--- config.mk ---
export PLATFORM = asap7
export DESIGN_NAME = mp_add_ctrl
export DESIGN_NICKNAME = d
export VERILOG_FILES = /design/src/rtl/mp_add_ctrl_pkg.sv /design/src/rtl/mp_add_ctrl_clab.sv /design/src/rtl/mp_add_ctrl.sv
export SDC_FILE = /design/constraint.sdc
export NUM_CORES = 1
export LEC_CHECK = 0
export CORE_MARGIN = 0.5
export CORE_UTILIZATION = 35
export CORNER = TC
export DETAILED_ROUTE_END_ITERATION = 10
export DONT_BUFFER_PORTS = 1
export PLACE_DENSITY_LB_ADDON = 0.15
export SETUP_SLACK_MARGIN = 40.0
export SYNTH_ARGS = -nofsm -noshare
export SYNTH_HDL_FRONTEND = slang
export SYNTH_SLANG_ARGS = --single-unit
--- constraint.sdc ---
# times in ps, capacitances in fF
create_clock -name clk -period 1200 [get_ports clk]
set_input_delay 180 -clock clk [delete_from_list [all_inputs] [get_ports clk]]
set_output_delay 180 -clock clk [all_outputs]
set_load 1 [all_outputs]
--- src/rtl/mp_add_ctrl_pkg.sv ---
// Shared defaults and FSM encoding for the slice-serial multi-precision adder.
package mp_add_ctrl_pkg;

  localparam int unsigned SLICE_W_DEF = 16;
  localparam int unsigned NSLICE_DEF  = 4;

  typedef enum logic [1:0] {
    IDLE = 2'd0,
    RUN  = 2'd1,
    DONE = 2'd2
  } state_t;

endpackage : mp_add_ctrl_pkg

--- src/rtl/mp_add_ctrl_clab.sv ---
// W-bit carry-lookahead adder: 4-bit lookahead groups chained by group generate/propagate.
module clab #(
  parameter int unsigned W = 16
) (
  output logic [W-1:0] z,
  output logic         cout,
  input  logic [W-1:0] a,
  input  logic [W-1:0] b,
  input  logic         cin
);

  localparam int unsigned NG = W / 4;

  logic [W-1:0] p;
  logic [W-1:0] g;
  logic [W:0]   c;
  logic         cc;

  // Per-group lookahead carries; cc carries the group carry into the next group.
  always_comb begin
    p  = a ^ b;
    g  = a & b;
    c  = '0;
    cc = cin;
    for (int j = 0; j < int'(NG); j++) begin
      c[4*j]   = cc;
      c[4*j+1] = g[4*j] | (p[4*j] & cc);
      c[4*j+2] = g[4*j+1] | (p[4*j+1] & g[4*j]) | (p[4*j+1] & p[4*j] & cc);
      c[4*j+3] = g[4*j+2] | (p[4*j+2] & g[4*j+1]) | (p[4*j+2] & p[4*j+1] & g[4*j])
               | (p[4*j+2] & p[4*j+1] & p[4*j] & cc);
      cc       = g[4*j+3] | (p[4*j+3] & g[4*j+2]) | (p[4*j+3] & p[4*j+2] & g[4*j+1])
               | (p[4*j+3] & p[4*j+2] & p[4*j+1] & g[4*j])
               | (p[4*j+3] & p[4*j+2] & p[4*j+1] & p[4*j] & cc);
    end
    c[W] = cc;
  end

  assign z    = p ^ c[W-1:0];
  assign cout = c[W];

endmodule : clab

--- src/rtl/mp_add_ctrl.sv ---
// Multi-precision add/subtract: one shared CLA slice, one slice per RUN cycle.
module mp_add_ctrl
  import mp_add_ctrl_pkg::*;
#(
  parameter int unsigned SLICE_W = SLICE_W_DEF,
  parameter int unsigned NSLICE  = NSLICE_DEF
) (
  input  logic                       clk,
  input  logic                       reset,
  input  logic                       start,
  input  logic                       sub,
  input  logic [SLICE_W*NSLICE-1:0]  a,
  input  logic [SLICE_W*NSLICE-1:0]  b,
  input  logic                       cin,
  output logic                       ready,
  output logic                       busy,
  output logic                       done,
  output logic [SLICE_W*NSLICE-1:0]  sum,
  output logic                       cout,
  output logic                       ovf
);

  localparam int unsigned OPW  = SLICE_W * NSLICE;
  localparam int unsigned IDXW = (NSLICE > 1) ? $clog2(NSLICE) : 1;

  state_t            state;
  state_t            state_next;
  logic              accept;
  logic              step_en;
  logic              last;
  logic [OPW-1:0]    a_q;
  logic [OPW-1:0]    b_q;
  logic              carry;
  logic [IDXW-1:0]   idx;
  logic [SLICE_W-1:0] a_slice;
  logic [SLICE_W-1:0] b_slice;
  logic [SLICE_W-1:0] add_z;
  logic              add_co;

  // Next-state and datapath strobes.
  always_comb begin
    state_next = state;
    accept     = 1'b0;
    step_en    = 1'b0;
    last       = (idx == IDXW'(NSLICE - 1));
    case (state)
      IDLE: begin
        if (start) begin
          accept     = 1'b1;
          state_next = RUN;
        end
      end
      RUN: begin
        step_en = 1'b1;
        if (last) state_next = DONE;
      end
      DONE:    state_next = IDLE;
      default: state_next = IDLE;
    endcase
  end

  // State register; status flags registered from the next state.
  always_ff @(posedge clk or posedge reset) begin
    if (reset) begin
      state <= IDLE;
      ready <= 1'b1;
      busy  <= 1'b0;
      done  <= 1'b0;
    end else begin
      state <= state_next;
      ready <= (state_next == IDLE);
      busy  <= (state_next == RUN);
      done  <= (state_next == DONE);
    end
  end

  // Current slice of the latched operands feeds the shared adder.
  always_comb begin
    a_slice = a_q[idx*SLICE_W +: SLICE_W];
    b_slice = b_q[idx*SLICE_W +: SLICE_W];
  end

  clab #(.W(SLICE_W)) u_clab (
    .z    (add_z),
    .cout (add_co),
    .a    (a_slice),
    .b    (b_slice),
    .cin  (carry)
  );

  // Operand capture on acceptance, then one slice written back per RUN cycle.
  always_ff @(posedge clk or posedge reset) begin
    if (reset) begin
      a_q   <= '0;
      b_q   <= '0;
      carry <= 1'b0;
      idx   <= '0;
      sum   <= '0;
      cout  <= 1'b0;
      ovf   <= 1'b0;
    end else if (accept) begin
      a_q   <= a;
      b_q   <= sub ? ~b : b;
      carry <= sub | cin;
      idx   <= '0;
      sum   <= '0;
      cout  <= 1'b0;
      ovf   <= 1'b0;
    end else if (step_en) begin
      sum[idx*SLICE_W +: SLICE_W] <= add_z;
      carry <= add_co;
      if (last) begin
        idx  <= '0;
        cout <= add_co;
        ovf  <= (a_q[OPW-1] == b_q[OPW-1]) && (add_z[SLICE_W-1] != a_q[OPW-1]);
      end else begin
        idx <= idx + IDXW'(1);
      end
    end
  end

endmodule : mp_add_ctrl

* Word-level counts from Yosys, hierarchy flattened
Index checks and enable logic that the tools add are counted.
** Word-level totals
- Register bits :: 202
- Bits in latches :: 0
- Memory bits (writable) :: 0
- Bits in read-only memories :: 0
- Bits of input ports :: 133
- Output and inout bits :: 69
- Logic and storage cells :: 159
- Memories :: 0
** Cells by class
- Add/sub/neg operators :: 2
- Multipliers :: 0
- Divide/modulo/power cells :: 0
- $lt $le $gt $ge :: 0
- Equal/unequal tests :: 6
- Shift operators :: 4
- Muxes and demuxes :: 21
- Bitwise operators :: 109
- Reduce and logical (&&, ||, !) cells :: 6
** Operator list (count)
- two-way mux 64 bit :: 3
- indexed part select 64 x 7 -> 16 bit :: 2
- bitwise AND 1 bit :: 64
- bitwise mux 64 bit :: 1
- NOT 64 bit :: 1
- variable shift 16 x 34 -> 64 bit, first input constant :: 1
- indexed part select 16 x 34 -> 64 bit :: 1
- OR 1 bit :: 41
- negation 6 -> 34 bit :: 1
- bitwise XOR 16 bit :: 2
- bitwise AND 16 bit :: 1
- two-way mux 1 bit :: 11
- two-way mux 2 bit :: 5
- equality test 2 x 1 -> 1 bit, second input constant :: 2
- equality test 2 bit, second input constant :: 2
- logical NOT 2 bit :: 2
- one-hot mux 2 bit (2 select lines) :: 1
- nonzero test 2 bit :: 2
- adder 2 x 1 -> 2 bit, second input constant :: 1
- AND reduction 2 bit :: 1
- equality test 1 bit :: 1
- logical AND 1 bit :: 1
- inequality test 1 bit :: 1

* Longest topological paths before layout
Gate-level depths: netlist (run 1).
- Depth after elaboration :: 19
- Gate-level depth with buffers :: 20

* Cells and area by module
A second synthesis (run 1) with hierarchy kept.
** Second synthesis, totals
- Cell total of the unflattened synthesis :: 1156
- Area, all modules :: 168.909 um^2
** By module, submodules not included
- mp_add_ctrl :: times used 1, cells each 1079, area an instance 159.607 um^2, sequential area each 75.816 um^2
- clab :: times used 1, cells each 77, area an instance 9.302 um^2, sequential area each 0.000 um^2

* Least setup slack after synthesis (run 1)
OpenSTA, ideal clock, no wires.
- Path kind :: register -> register
- Start :: register idx[1]
- End :: register sum[25]
- Setup time :: 23.7 ps
- Arrival :: 632.8 ps
- Slack :: 543.5 ps
- Cell stages (with the launch flop) :: 19
- Cell sequence :: DFFASRHQNx1 -> BUFx12f -> BUFx12f -> BUFx3 -> BUFx3 -> BUFx2 -> AND2x2 -> AO21x1 -> OR2x2 -> OA21x2 -> FAx1 -> INVx1 -> AO32x1 -> AO31x2 -> AOI21x1 -> AOI21x1 -> FAx1 -> FAx1 -> OAI22x1
** Between the ends
- Cells in the longest elaborated chain, start to end :: 18
- Elaborated cells on any way between the ends :: 104
- Classes of those cells :: 1 x add/sub; 4 x shift; 3 x mux; 96 x bitwise
** Ends and longest elaborated chain
- start, declared :: line mp_add_ctrl.sv:34 : logic [IDXW-1:0] idx;
- start signal, assigned :: line mp_add_ctrl.sv:117 : idx <= idx + IDXW'(1);
- indexed part select 64 x 7 -> 16 bit, on equally long branches :: line mp_add_ctrl.sv:79, mp_add_ctrl.sv:80
- bitwise XOR 16 bit or bitwise AND 16 bit (tied branches) :: line mp_add_ctrl_clab.sv:21, mp_add_ctrl_clab.sv:22
- bitwise AND 1 bit, on equally long branches :: line mp_add_ctrl_clab.sv:31, mp_add_ctrl_clab.sv:32, mp_add_ctrl_clab.sv:33
- OR 1 bit, or another cell as far along (2 in series) :: line mp_add_ctrl_clab.sv:31 : cc = g[4*j+3] | (p[4*j+3] & g[4*j+2]) | (p[4*j+3] & p[4*j+2] & g[4*j+1])
- OR 1 bit or bitwise AND 1 bit (tied branches) :: line mp_add_ctrl_clab.sv:32, mp_add_ctrl_clab.sv:33
- OR 1 bit :: line mp_add_ctrl_clab.sv:33 : | (p[4*j+3] & p[4*j+2] & p[4*j+1] & p[4*j] & cc);
- bitwise AND 1 bit :: line mp_add_ctrl_clab.sv:33
- OR 1 bit :: line mp_add_ctrl_clab.sv:33
- bitwise AND 1 bit :: line mp_add_ctrl_clab.sv:33
- OR 1 bit :: line mp_add_ctrl_clab.sv:33
- bitwise AND 1 bit, on equally long branches :: line mp_add_ctrl_clab.sv:27, mp_add_ctrl_clab.sv:28, mp_add_ctrl_clab.sv:30
- OR 1 bit, on equally long branches :: line mp_add_ctrl_clab.sv:27, mp_add_ctrl_clab.sv:28, mp_add_ctrl_clab.sv:30
- bitwise XOR 16 bit :: line mp_add_ctrl_clab.sv:38 : assign z = p ^ c[W-1:0];
- indexed part select 16 x 34 -> 64 bit :: line mp_add_ctrl.sv:110 : sum[idx*SLICE_W +: SLICE_W] <= add_z;
- bitwise mux 64 bit * :: line mp_add_ctrl.sv:110
- two-way mux 64 bit * :: line mp_add_ctrl.sv:109 : end else if (step_en) begin
- two-way mux 64 bit * :: line mp_add_ctrl.sv:101 : end else if (accept) begin
- end signal, assigned by index :: line mp_add_ctrl.sv:110
- end, declared :: line mp_add_ctrl.sv:18 : output logic [SLICE_W*NSLICE-1:0] sum,
Mark *: on every way between the ends. The rest lies on a longest branch, timed or not. The select of a mux whose other input is x is not followed.
A chain may end at the register's enable or synchronous reset.

* Final worst setup path (run 1)
- Start :: register idx[1]
- End :: register sum[9]
Same word-level chain as after synthesis.

==> results of run 1 <==
cell type report:
class	count	share of cell area, %
clock inverters	14	1.01
clock buffers	18	3.06
inverters	109	2.69
multi-input cells	673	42.8
repair buffers	8	0.938
tie cells	200	4.85
flip-flops and latches	200	42.1
well taps	158	2.56
cell usage after synthesis (2+ instances only):
cell	instances
BUFx12f	3
BUFx2	59
INVx2	2
AND4x1	2
OA21x2	144
OA211x2	33
AOI21x1	3
XNOR2x2	10
BUFx6f	3
OAI21x1	7
OA22x2	5
BUFx3	5
OAI22x1	40
XOR2x2	68
MAJx2	10
AND2x2	45
AOI211x1	11
NOR3x1	2
DFFASRHQNx1	200
NOR2x1	10
AND3x1	4
OR3x1	4
NAND2x1	168
AO21x1	24
OR4x1	2
OR2x2	21
AO211x2	22
INVx1	107
AO32x1	27
FAx1	7
metal layers:
| metal | vias up | GRT usage [%] | part of all wire, % | routed length, um |
|---|---|---|---|---|
| M1 | 3606 | - | - | - |
| M2 | 5736 | 20.7 | 39 | 1490 |
| M3 | 509 | 17.6 | 48 | 1820 |
| M4 | 142 | 3.46 | 7.9 | 302 |
| M5 | 0 | 3.61 | 4.9 | 185 |
| M6 | 0 | 0 | 0 | 0 |
| M7 | - | 0 | 0 | 0 |
registers in the layout, indices dropped and copies added, names as in the netlist:
| name | flops |
|---|---|
| a_q | 64 |
| sum | 64 |
| b_q | 64 |
| ready | 1 |
| ovf | 1 |
| carry | 1 |
| busy | 1 |
| idx | 2 |
| done | 1 |
| cout | 1 |
stage by stage:
step,setup WS [ps],area [um^2],hold WS [ps]
floorplan,260,173,55.3
global placement,465,172,57.4
global route,426,180,58.5
CTS,449,179,57.5
detailed placement,455,172,57.9
finish,465,180,56.8
worst max path at each step:
stage,from,endpoint,depth (start not counted)
floorplan,reset,ready$_DFF_PP1_,1
global placement,idx[1]$_DFFE_PP0P_,sum[41]$_DFFE_PP0P_,14
detailed placement,idx[1]$_DFFE_PP0P_,sum[9]$_DFFE_PP0P_,14
CTS,idx[1]$_DFFE_PP0P_,sum[9]$_DFFE_PP0P_,14
global route,idx[1]$_DFFE_PP0P_,sum[9]$_DFFE_PP0P_,14
finish,idx[1]$_DFFE_PP0P_,sum[9]$_DFFE_PP0P_,14
kinds of logic after synthesis:
kind of cell / share of synthesized area [%]
AO/OA/AOI/OAI: 23.9
AND/OR/NAND/NOR: 14.0
flip-flops: 46.3
buffers and inverters: 6.57
XOR/XNOR: 7.63
adder cells (fa/ha/maj): 1.67
other: 0.0267
worst register-to-register path, stage by stage (launching register included):
cell         delay [ps]
DFFASRHQNx1          58
BUFx6f               49
INVx2               120
AO21x1               64
OR2x2                23
OA21x2               20
FAx1                 37
INVx1                20
AO32x1               33
AO31x2               21
AOI21x1              28
AOI21x1              25
FAx1                 39
FAx1                133
OAI22x1              39
==> flow_metrics.py, run 1 <==
metrics = {
    "clock_tree": {
        "cts_tree": "built",
        "cts_resized": 0,
        "post-cts-setup-buffers": 0,
        "htree_levels": 4,
        "clk_latency_ps": 85,
        "root_buffer": "BUFx8",
        "cts_buffers": 17,
        "cts_buffer_depth": 2,
        "cts.sinks": 200,
        "clkTransAtPathRegs_ps": 15,
        "hold_buffers": 0,
    },
    "floorplan": {
        "die-area_um2": 512,
        "core_area_um2": 460,
        "initial_core_util_pct": 35.7,
        "num_io_pins": 202,
        "rows": 79,
        "chipWidth_um": 22.6,
        "die_h_um": 22.6,
    },
    "layout": {
        "area_delta_synth_final_pct": 10.0,
        "fillers": 2264,
        "final_cell_mix": "DFFASRHQNx1 (200), TIEHIx1 (200), NAND2x1 (168)",
        "diodes": 0,
        "seqCellArea_um2": 75.8,
        "drive_above_1_share_pct": 32.9,
        "fin_nets": 1349,
        "utilization_pct": 39.2,
        "stdcell_count": 1380,
        "multi_input_area_um2": 77.2,
    },
    "critical_path": {
        "crit_top_cell": "FAx1",
        "arrival_ps": 789,
        "slowest_delay_ps": 133,
        "crit_path_start_kind": "flip-flop",
        "crit_type": "reg2reg",
        "critPathTopFamily": "compound AO/OA/AOI/OAI gates",
        "r2r-end": "sum[9]$_DFFE_PP0P_",
        "worst-path-buf-inv": 3,
        "crit_chain": "BUFx6f -> INVx2 -> AO21x1 -> OR2x2 -> OA21x2 -> FAx1 -> INVx1 -> AO32x1 -> AO31x2 -> AOI21x1 -> AOI21x1 -> FAx1 -> FAx1 -> OAI22x1",
        "worstReg2RegStart": "idx[1]$_DFFE_PP0P_",
        "critPathCaptureType": "flip-flop",
        "worstPathMaxFanout": 93,
        "regToRegSetupSlack_ps": 465,
        "worst_ep_required_time_ps": 1255,
        "worst_path_max_delay_cell": "FAx1",
        "reg2reg_depth": 14,
    },
    "logic_synthesis": {
        "synthTopCellsByArea": "DFFASRHQNx1 (46%), NAND2x1 (9.0%), OA21x2 (9.0%)",
        "syn_area_per_cell_um2": 0.156,
        "async_flop_share_pct": 100,
        "synth_ff_type": "DFFASRHQNx1",
        "yosysTopAreaCell": "DFFASRHQNx1",
        "yosysSeqAreaShare_pct": 46.3,
        "synth_seq_cells": 200,
        "synth_cell_types": 35,
        "yosysWarnings": 1,
        "postSynthCellCount": 1053,
        "synth_top_cell_area_share_pct": 46.3,
        "syn-cell-area_um2": 164,
    },
    "drt": {
        "drt_iter0_drc": 260,
        "num_vias": 9993,
        "first_pass_iters": 4,
        "via_per_inst": 7.24,
        "ant_nets": 0,
        "post-route-drc-count": 0,
        "wl_mm": 3.81,
        "wire_per_inst_um": 2.76,
    },
    "sta": {
        "setup-tns-final_ps": 0,
        "maxSlewHeadroom_pct": 27.0,
        "setup_viol": 0,
        "fin_skew_ps": 8.32,
        "fin_crit_sh_pct": 61.2,
        "rsz0062_at_grt": "no",
        "finalMaxSlewViolations": 0,
        "min_period_ps": 735,
        "tightest_slew_ps": 234,
        "max_freq_ghz": 1.36,
        "final_hold_viol_count": 0,
    },
    "grt": {
        "grt_pass1_vias": 9118,
        "gr-total-overflow": 0,
        "grt_start_max_net_pins": 147,
        "grt_pass1_wl_mm": 5.60,
        "track_usage_pct": 9.19,
    },
    "run": {
        "drv_cap": 0,
    },
    "hold_path": {
        "holdCritStartpoint": "sum[39]$_DFFE_PP0P_",
        "hold-path-endpoint": "sum[39]$_DFFE_PP0P_",
        "hold_path.class": "reg2reg",
        "hold_depth": 1,
    },
    "placement": {
        "dp.final_hpwl_mm": 2.74,
        "placed_cells": 1346,
        "port_buffers": 0,
        "routabilityCongestion": 0.553,
    },
    "status": {
        "run_status": "complete, no violations",
    },
}
Power of run 1 is not shown: default switching activity piles up to over one toggle a cycle in this logic, so the estimate is an artifact.
==> run 2: changes to the inputs <==
--- a/config.mk
+++ b/config.mk
@@ -5,6 +5,7 @@
 export SDC_FILE = /design/constraint.sdc
 export NUM_CORES = 1
 export LEC_CHECK = 0
+export ABC_AREA = 1
 export CORE_MARGIN = 0.5
 export CORE_UTILIZATION = 35
 export CORNER = TC
==> constraint.sdc (replaced) <==
# times in ps, capacitances in fF
create_clock -name clk -period 710 [get_ports clk]
set_input_delay 106.5 -clock clk [delete_from_list [all_inputs] [get_ports clk]]
set_output_delay 106.5 -clock clk [all_outputs]
set_load 1 [all_outputs]
==> flow_metrics.py, run 2 <==
metrics = {
    "clock_tree": {
        "htree_levels": 4,
        "cts.sinks": 200,
        "clk_latency_ps": 84,
        "cts_buffers": 17,
        "clkTransAtPathRegs_ps": 15,
        "cts_tree": "built",
        "hold_buffers": 0,
        "root_buffer": "BUFx8",
        "cts_buffer_depth": 2,
        "post-cts-setup-buffers": 0,
        "cts_resized": 0,
    },
    "critical_path": {
        "regToRegSetupSlack_ps": 118,
        "r2r-end": "sum[28]$_DFFE_PP0P_",
        "crit_path_start_kind": "flip-flop",
        "startpoint": "idx[0]$_DFFE_PP0P_",
        "worst_ep_required_time_ps": 769,
        "arrival_ps": 651,
        "crit_type": "reg2reg",
        "worstPathMaxFanout": 11,
        "crit_end": "sum[28]$_DFFE_PP0P_",
        "reg2reg_depth": 16,
        "worstReg2RegStart": "idx[0]$_DFFE_PP0P_",
        "critPathCaptureType": "flip-flop",
    },
    "grt": {
        "grt_pass1_wl_mm": 5.56,
        "track_usage_pct": 9.33,
        "grt_start_max_net_pins": 104,
        "grt_pass1_vias": 9058,
        "gr-total-overflow": 0,
    },
    "pwr": {
        "p_int_mw": 1.19,
        "ir_drop_mv": 4.12,
        "swShare_pct": 44.9,
        "pwr-share-clk_pct": 15.6,
        "comb_power_share_pct": 54.5,
        "p_leak_nw": 102,
        "powerDensity_nw_per_um2": 12300,
        "switching_power_uw": 968,
        "p_seq_share_pct": 29.9,
    },
    "logic_synthesis": {
        "syn_area_per_cell_um2": 0.151,
        "synth_seq_cells": 200,
        "synth_top_cell_area_share_pct": 47.6,
        "postSynthCellCount": 1053,
        "yosysWarnings": 1,
        "yosysSeqAreaShare_pct": 47.6,
        "synth_cell_types": 37,
        "syn-cell-area_um2": 159,
        "async_flop_share_pct": 100,
        "synthMostInstantiatedCell": "NOR2x1",
        "synth_commonest_cells": "NOR2x1 (217), DFFASRHQNx1 (200), AO21x1 (138)",
        "yosysTopAreaCell": "DFFASRHQNx1",
        "synth_ff_type": "DFFASRHQNx1",
        "synthTopCellsByArea": "DFFASRHQNx1 (48%), NOR2x1 (12%), AO21x1 (7.6%)",
    },
    "layout": {
        "mostFrequentLayoutCell": "NOR2x1",
        "stdcell_count": 1387,
        "final_cell_mix": "NOR2x1 (217), DFFASRHQNx1 (200), TIEHIx1 (200)",
        "drive_above_1_share_pct": 14.1,
        "area_delta_synth_final_pct": 10.1,
        "fillers": 2187,
        "utilization_pct": 39.1,
        "largestRegisters": "a_q (64), b_q (64), sum (64)",
        "fin_nets": 1358,
        "multi_input_area_um2": 71.6,
        "seqCellArea_um2": 75.8,
        "diodes": 0,
    },
    "drt": {
        "drt_iter0_drc": 319,
        "via_per_inst": 7.12,
        "wl_m3_mm": 1.79,
        "num_vias": 9879,
        "wire_per_inst_um": 2.73,
        "m4_length_um": 328,
        "wirelength_m2_mm": 1.46,
        "ant_nets": 0,
        "top_layer": "M5",
        "post-route-drc-count": 0,
        "wl_mm": 3.78,
        "first_pass_iters": 4,
    },
    "floorplan": {
        "num_io_pins": 202,
        "rows": 78,
        "die_h_um": 22.3,
        "initial_core_util_pct": 35.5,
        "chipWidth_um": 22.3,
        "core_area_um2": 448,
        "die-area_um2": 499,
    },
    "sta": {
        "setup-tns-final_ps": 0,
        "min_period_ps": 592,
        "fin_skew_ps": 8.27,
        "rsz0062_at_grt": "no",
        "finalMaxSlewViolations": 0,
        "fin_crit_sh_pct": 83.4,
        "max_freq_ghz": 1.69,
        "maxSlewHeadroom_pct": 7.54,
        "setup_viol": 0,
        "final_hold_viol_count": 0,
        "tightest_slew_ps": 296,
    },
    "placement": {
        "port_buffers": 0,
        "placed_cells": 1355,
        "dp.final_hpwl_mm": 2.71,
        "routabilityCongestion": 0.548,
    },
    "run": {
        "drv_cap": 0,
    },
    "hold_path": {
        "hold_path.class": "in2reg",
    },
    "status": {
        "run_status": "complete, no violations",
    },
}
==> run 2: changes by cell type in the layout (fill, tap and decap cells not counted), sizes merged, moves of 10 or more <==
cell / change
AND2: -35
AO21: +114
AO211: -22
AO32: +29
AOI211: -11
MAJ: -10
NAND2: -129
NOR2: +213
OA21: -137
OA211: -33
OAI21: +43
OAI22: -34
OR2: -19
==> run 2: metrics by stage <==
step / worst slack, ps / hold slack (ps) / power [mW] / instance area [um^2]
final: 118 / 26.3 / 2.15 / 175
after global routing: 102 / 18.8 / 2.24 / 175
after CTS: 123 / 20.6 / 2.17 / 175
after detailed placement: 120 / 72.0 / 1.83 / 168
after global placement: 129 / 71.8 / 1.83 / 168
after floorplan: 187 / 69.7 / 1.69 / 168
==> run 2: power groups by stage <==
stage | Clock, mW | Sequential [mW] | Combinational, mW
5_1_grt | 0.352 | 0.654 | 1.24
2_1_floorplan | 0 | 0.633 | 1.06
4_1_cts | 0.341 | 0.646 | 1.18
6_report | 0.335 | 0.644 | 1.17
3_3_place_gp | 0 | 0.654 | 1.18
3_5_place_dp | 0 | 0.653 | 1.18
==> run 2: cells by family after synthesis <==
group                      share of synthesized area (%)
AOI/OAI and AO/OA                                   19.3
and+or+nand+nor                                     16.3
DFF                                                 47.6
buffers and inverters                               7.37
xor gates and xnor gates                            8.48
adders and majority gates                          0.897
other                                             0.0275
==> run 2: final cells by class <==
| cell class | count | area share (%) |
|---|---|---|
| multi-input combinational | 668 | 40.8 |
| tie | 200 | 4.99 |
| clock buffer | 18 | 3.14 |
| timing repair buffer | 17 | 0.948 |
| clock inverter | 14 | 1.29 |
| sequential | 200 | 43.2 |
| inverter | 114 | 2.96 |
| tap | 156 | 2.59 |
==> run 2: worst max-delay path: stages, from the launching register on <==
cell and delay [ps]:
DFFASRHQNx1 107, INVx8 18, NOR2x2 12, INVx1 54, OA22x2 43, OA21x2 21
OA21x2 25, FAx1 36, INVx1 23, AOI21x1 14, AOI21x1 16, NAND2x1 11
AOI21x1 17, OAI21x1 17, AOI21x1 28, FAx1 83, AO32x1 40
==> run 2: worst min path at each step <==
stage          slack [ps]                  end           startpoint  cells after the start
6_report               26  a_q[41]$_DFFE_PP0P_                a[41]                      1
5_1_grt                19  a_q[29]$_DFFE_PP0P_                a[29]                      1
4_1_cts                21  a_q[30]$_DFFE_PP0P_                a[30]                      1
3_5_place_dp           72  sum[50]$_DFFE_PP0P_  sum[50]$_DFFE_PP0P_                      2
3_3_place_gp           72  sum[53]$_DFFE_PP0P_  sum[53]$_DFFE_PP0P_                      2
2_1_floorplan          70   sum[0]$_DFFE_PP0P_   sum[0]$_DFFE_PP0P_                      2
==> run 2: layer usage <==
metal  global-route usage, %  vias to the layer above
M4                      3.27                      150
M5                      4.14                        0
M3                      17.7                      575
M7                         0                        -
M2                      21.1                     5606
M1                         -                     3548
M6                         0                        0
Power figures use the tool's default switching activity.
==> run 3: changes to the inputs <==
==> constraint.sdc (replaced) <==
# times in ps, capacitances in fF
create_clock -name clk -period 550 [get_ports clk]
set_input_delay 82.5 -clock clk [delete_from_list [all_inputs] [get_ports clk]]
set_output_delay 82.5 -clock clk [all_outputs]
set_load 1 [all_outputs]
==> flow_metrics.py, run 3 (same netlist as run 2, synthesis figures left out) <==
metrics = {
    "critical_path": {
        "worst_ep_required_time_ps": 609,
        "regToRegSetupSlack_ps": 44,
        "arrival_ps": 566,
        "crit_chain": "BUFx10 -> INVx8 -> BUFx6f -> NOR2x1 -> OAI21x1 -> NAND2x1 -> XNOR2x2 -> NOR2x2 -> NAND2x1 -> OAI21x1 -> INVx1 -> FAx1 -> FAx1 -> INVx1 -> AO32x1",
        "r2r-end": "sum[57]$_DFFE_PP0P_",
        "crit_type": "reg2reg",
        "critPathCaptureType": "flip-flop",
        "worst_path_max_delay_cell": "DFFASRHQNx1",
        "reg2reg_depth": 15,
        "crit_path_start_kind": "flip-flop",
        "slowest_delay_ps": 63,
        "worstPathMaxFanout": 39,
        "worstReg2RegStart": "idx[0]$_DFFE_PP0P_",
    },
    "floorplan": {
        "die-area_um2": 499,
        "core_area_um2": 448,
        "initial_core_util_pct": 35.5,
        "die_h_um": 22.3,
        "rows": 78,
        "num_io_pins": 202,
        "chipWidth_um": 22.3,
    },
    "clock_tree": {
        "cts_tree": "built",
        "clk_latency_ps": 88,
        "cts_buffer_depth": 2,
        "htree_levels": 4,
        "cts.sinks": 200,
        "root_buffer": "BUFx8",
        "clkTransAtPathRegs_ps": 15,
        "cts_buffers": 17,
    },
    "drt": {
        "wl_mm": 3.76,
        "first_pass_iters": 4,
        "wl_m3_mm": 1.86,
        "num_vias": 10117,
        "m4_length_um": 332,
        "wire_per_inst_um": 2.57,
        "drt_iter0_drc": 348,
        "wirelength_m2_mm": 1.45,
        "post-route-drc-count": 0,
        "via_per_inst": 6.92,
        "ant_nets": 0,
        "top_layer": "M5",
    },
    "pwr": {
        "ir_drop_mv": 5.59,
        "powerDensity_nw_per_um2": 15700,
        "p_leak_nw": 110,
    },
    "grt": {
        "grt_start_max_net_pins": 132,
        "grt_pass1_vias": 9250,
        "gr-total-overflow": 0,
        "track_usage_pct": 9.30,
        "grt_pass1_wl_mm": 5.57,
    },
    "layout": {
        "mostFrequentLayoutCell": "NOR2x1",
        "drive_above_1_share_pct": 19.3,
        "diodes": 0,
        "area_delta_synth_final_pct": 13.9,
        "fin_nets": 1436,
        "fillers": 2247,
        "stdcell_count": 1463,
        "seqCellArea_um2": 75.8,
        "multi_input_area_um2": 71.6,
        "final_cell_mix": "NOR2x1 (217), DFFASRHQNx1 (200), TIEHIx1 (200)",
        "largestRegisters": "a_q (64), b_q (64), sum (64)",
    },
    "sta": {
        "final_hold_viol_count": 0,
        "setup_viol": 0,
        "fin_skew_ps": 11.5,
        "min_period_ps": 506,
        "setup-tns-final_ps": 0,
        "rsz0062_at_grt": "yes",
        "maxSlewHeadroom_pct": 12.2,
        "max_freq_ghz": 1.98,
        "finalMaxSlewViolations": 0,
        "fin_crit_sh_pct": 92.0,
        "tightest_slew_ps": 281,
    },
    "hold_path": {
        "hold_path.class": "in2reg",
        "hold_depth": 1,
        "hold-path-endpoint": "a_q[32]$_DFFE_PP0P_",
        "holdCritStartpoint": "a[32]",
    },
    "status": {
        "run_status": "complete, no violations",
    },
    "placement": {
        "dp.final_hpwl_mm": 2.69,
        "port_buffers": 0,
        "routabilityCongestion": 0.545,
        "placed_cells": 1363,
    },
    "run": {
        "drv_cap": 0,
    },
}
[run 3: cell count changes in the layout (fill, tap and decap cells not counted), sizes merged]
cell and delta:
BUF +82, CKINVDC -3, INV -3
[run 3: final cells by class]
class	count	share of cell area, %
Sequential cell	200	41.8
Multi-Input combinational cell	668	39.5
Clock inverter	8	0.410
Timing Repair Buffer	95	4.62
Clock buffer	22	3.42
Inverter	114	2.90
Tie cell	200	4.83
Tap cell	156	2.51
[run 3: per-layer routing]
metal  global-route usage (%)  vias to the layer above
M1                          -                     3704
M2                       20.9                     5783
M3                       18.3                      516
M4                       3.82                      114
M5                       2.79                        0
M6                          0                        0
M7                          0                        -
[run 3: how the worst max path moves through the flow]
stage | slack (ps) | startpoint | to
floorplan | 42 | idx[0]$_DFFE_PP0P_ | sum[59]$_DFFE_PP0P_
global placement | 34 | idx[0]$_DFFE_PP0P_ | sum[57]$_DFFE_PP0P_
detailed placement | 24 | idx[0]$_DFFE_PP0P_ | sum[57]$_DFFE_PP0P_
CTS | 40 | idx[0]$_DFFE_PP0P_ | sum[57]$_DFFE_PP0P_
global route | 23 | idx[0]$_DFFE_PP0P_ | sum[41]$_DFFE_PP0P_
finish | 44 | idx[0]$_DFFE_PP0P_ | sum[57]$_DFFE_PP0P_
[run 3: worst max-delay path: cells and delay by family, from the launching register on]
kind            cells  cell delay, ps
compound gates      3              60
fa+ha+maj           2              94
flops               1              63
simple gates        4              79
buf+inv             5             105
xor+xnor            1              47
[run 3: repair_timing]
action / 4_1_cts / 5_1_grt
hold buffers: 59 / 5
setup buffers: 2 / 3
pin swaps: 3 / 6
setup endpoints to repair: 12 / 12
resized for setup: 3 / 2
hold endpoints to repair: 59 / 6
[run 3: power by group]
| part | internal (mW) | switching (mW) |
|---|---|---|
| combinational | 0.673 | 0.929 |
| clock | 0.245 | 0.178 |
| sequential | 0.688 | 0.142 |
[run 3: stage by stage]
stage | power, mW | worst slack, ps | instance area [um^2] | util (%) | hold slack [ps]
6_report | 2.85 | 43.9 | 181 | 40.5 | 6.69
2_1_floorplan | 2.18 | 41.7 | 168 | - | 69.7
4_1_cts | 2.86 | 40.1 | 180 | 40.2 | 0.0180
3_5_place_dp | 2.42 | 24.1 | 169 | 37.6 | 71.9
5_1_grt | 2.98 | 23.0 | 181 | 40.5 | 0.233
3_3_place_gp | 2.42 | 33.9 | 169 | 37.6 | 71.8
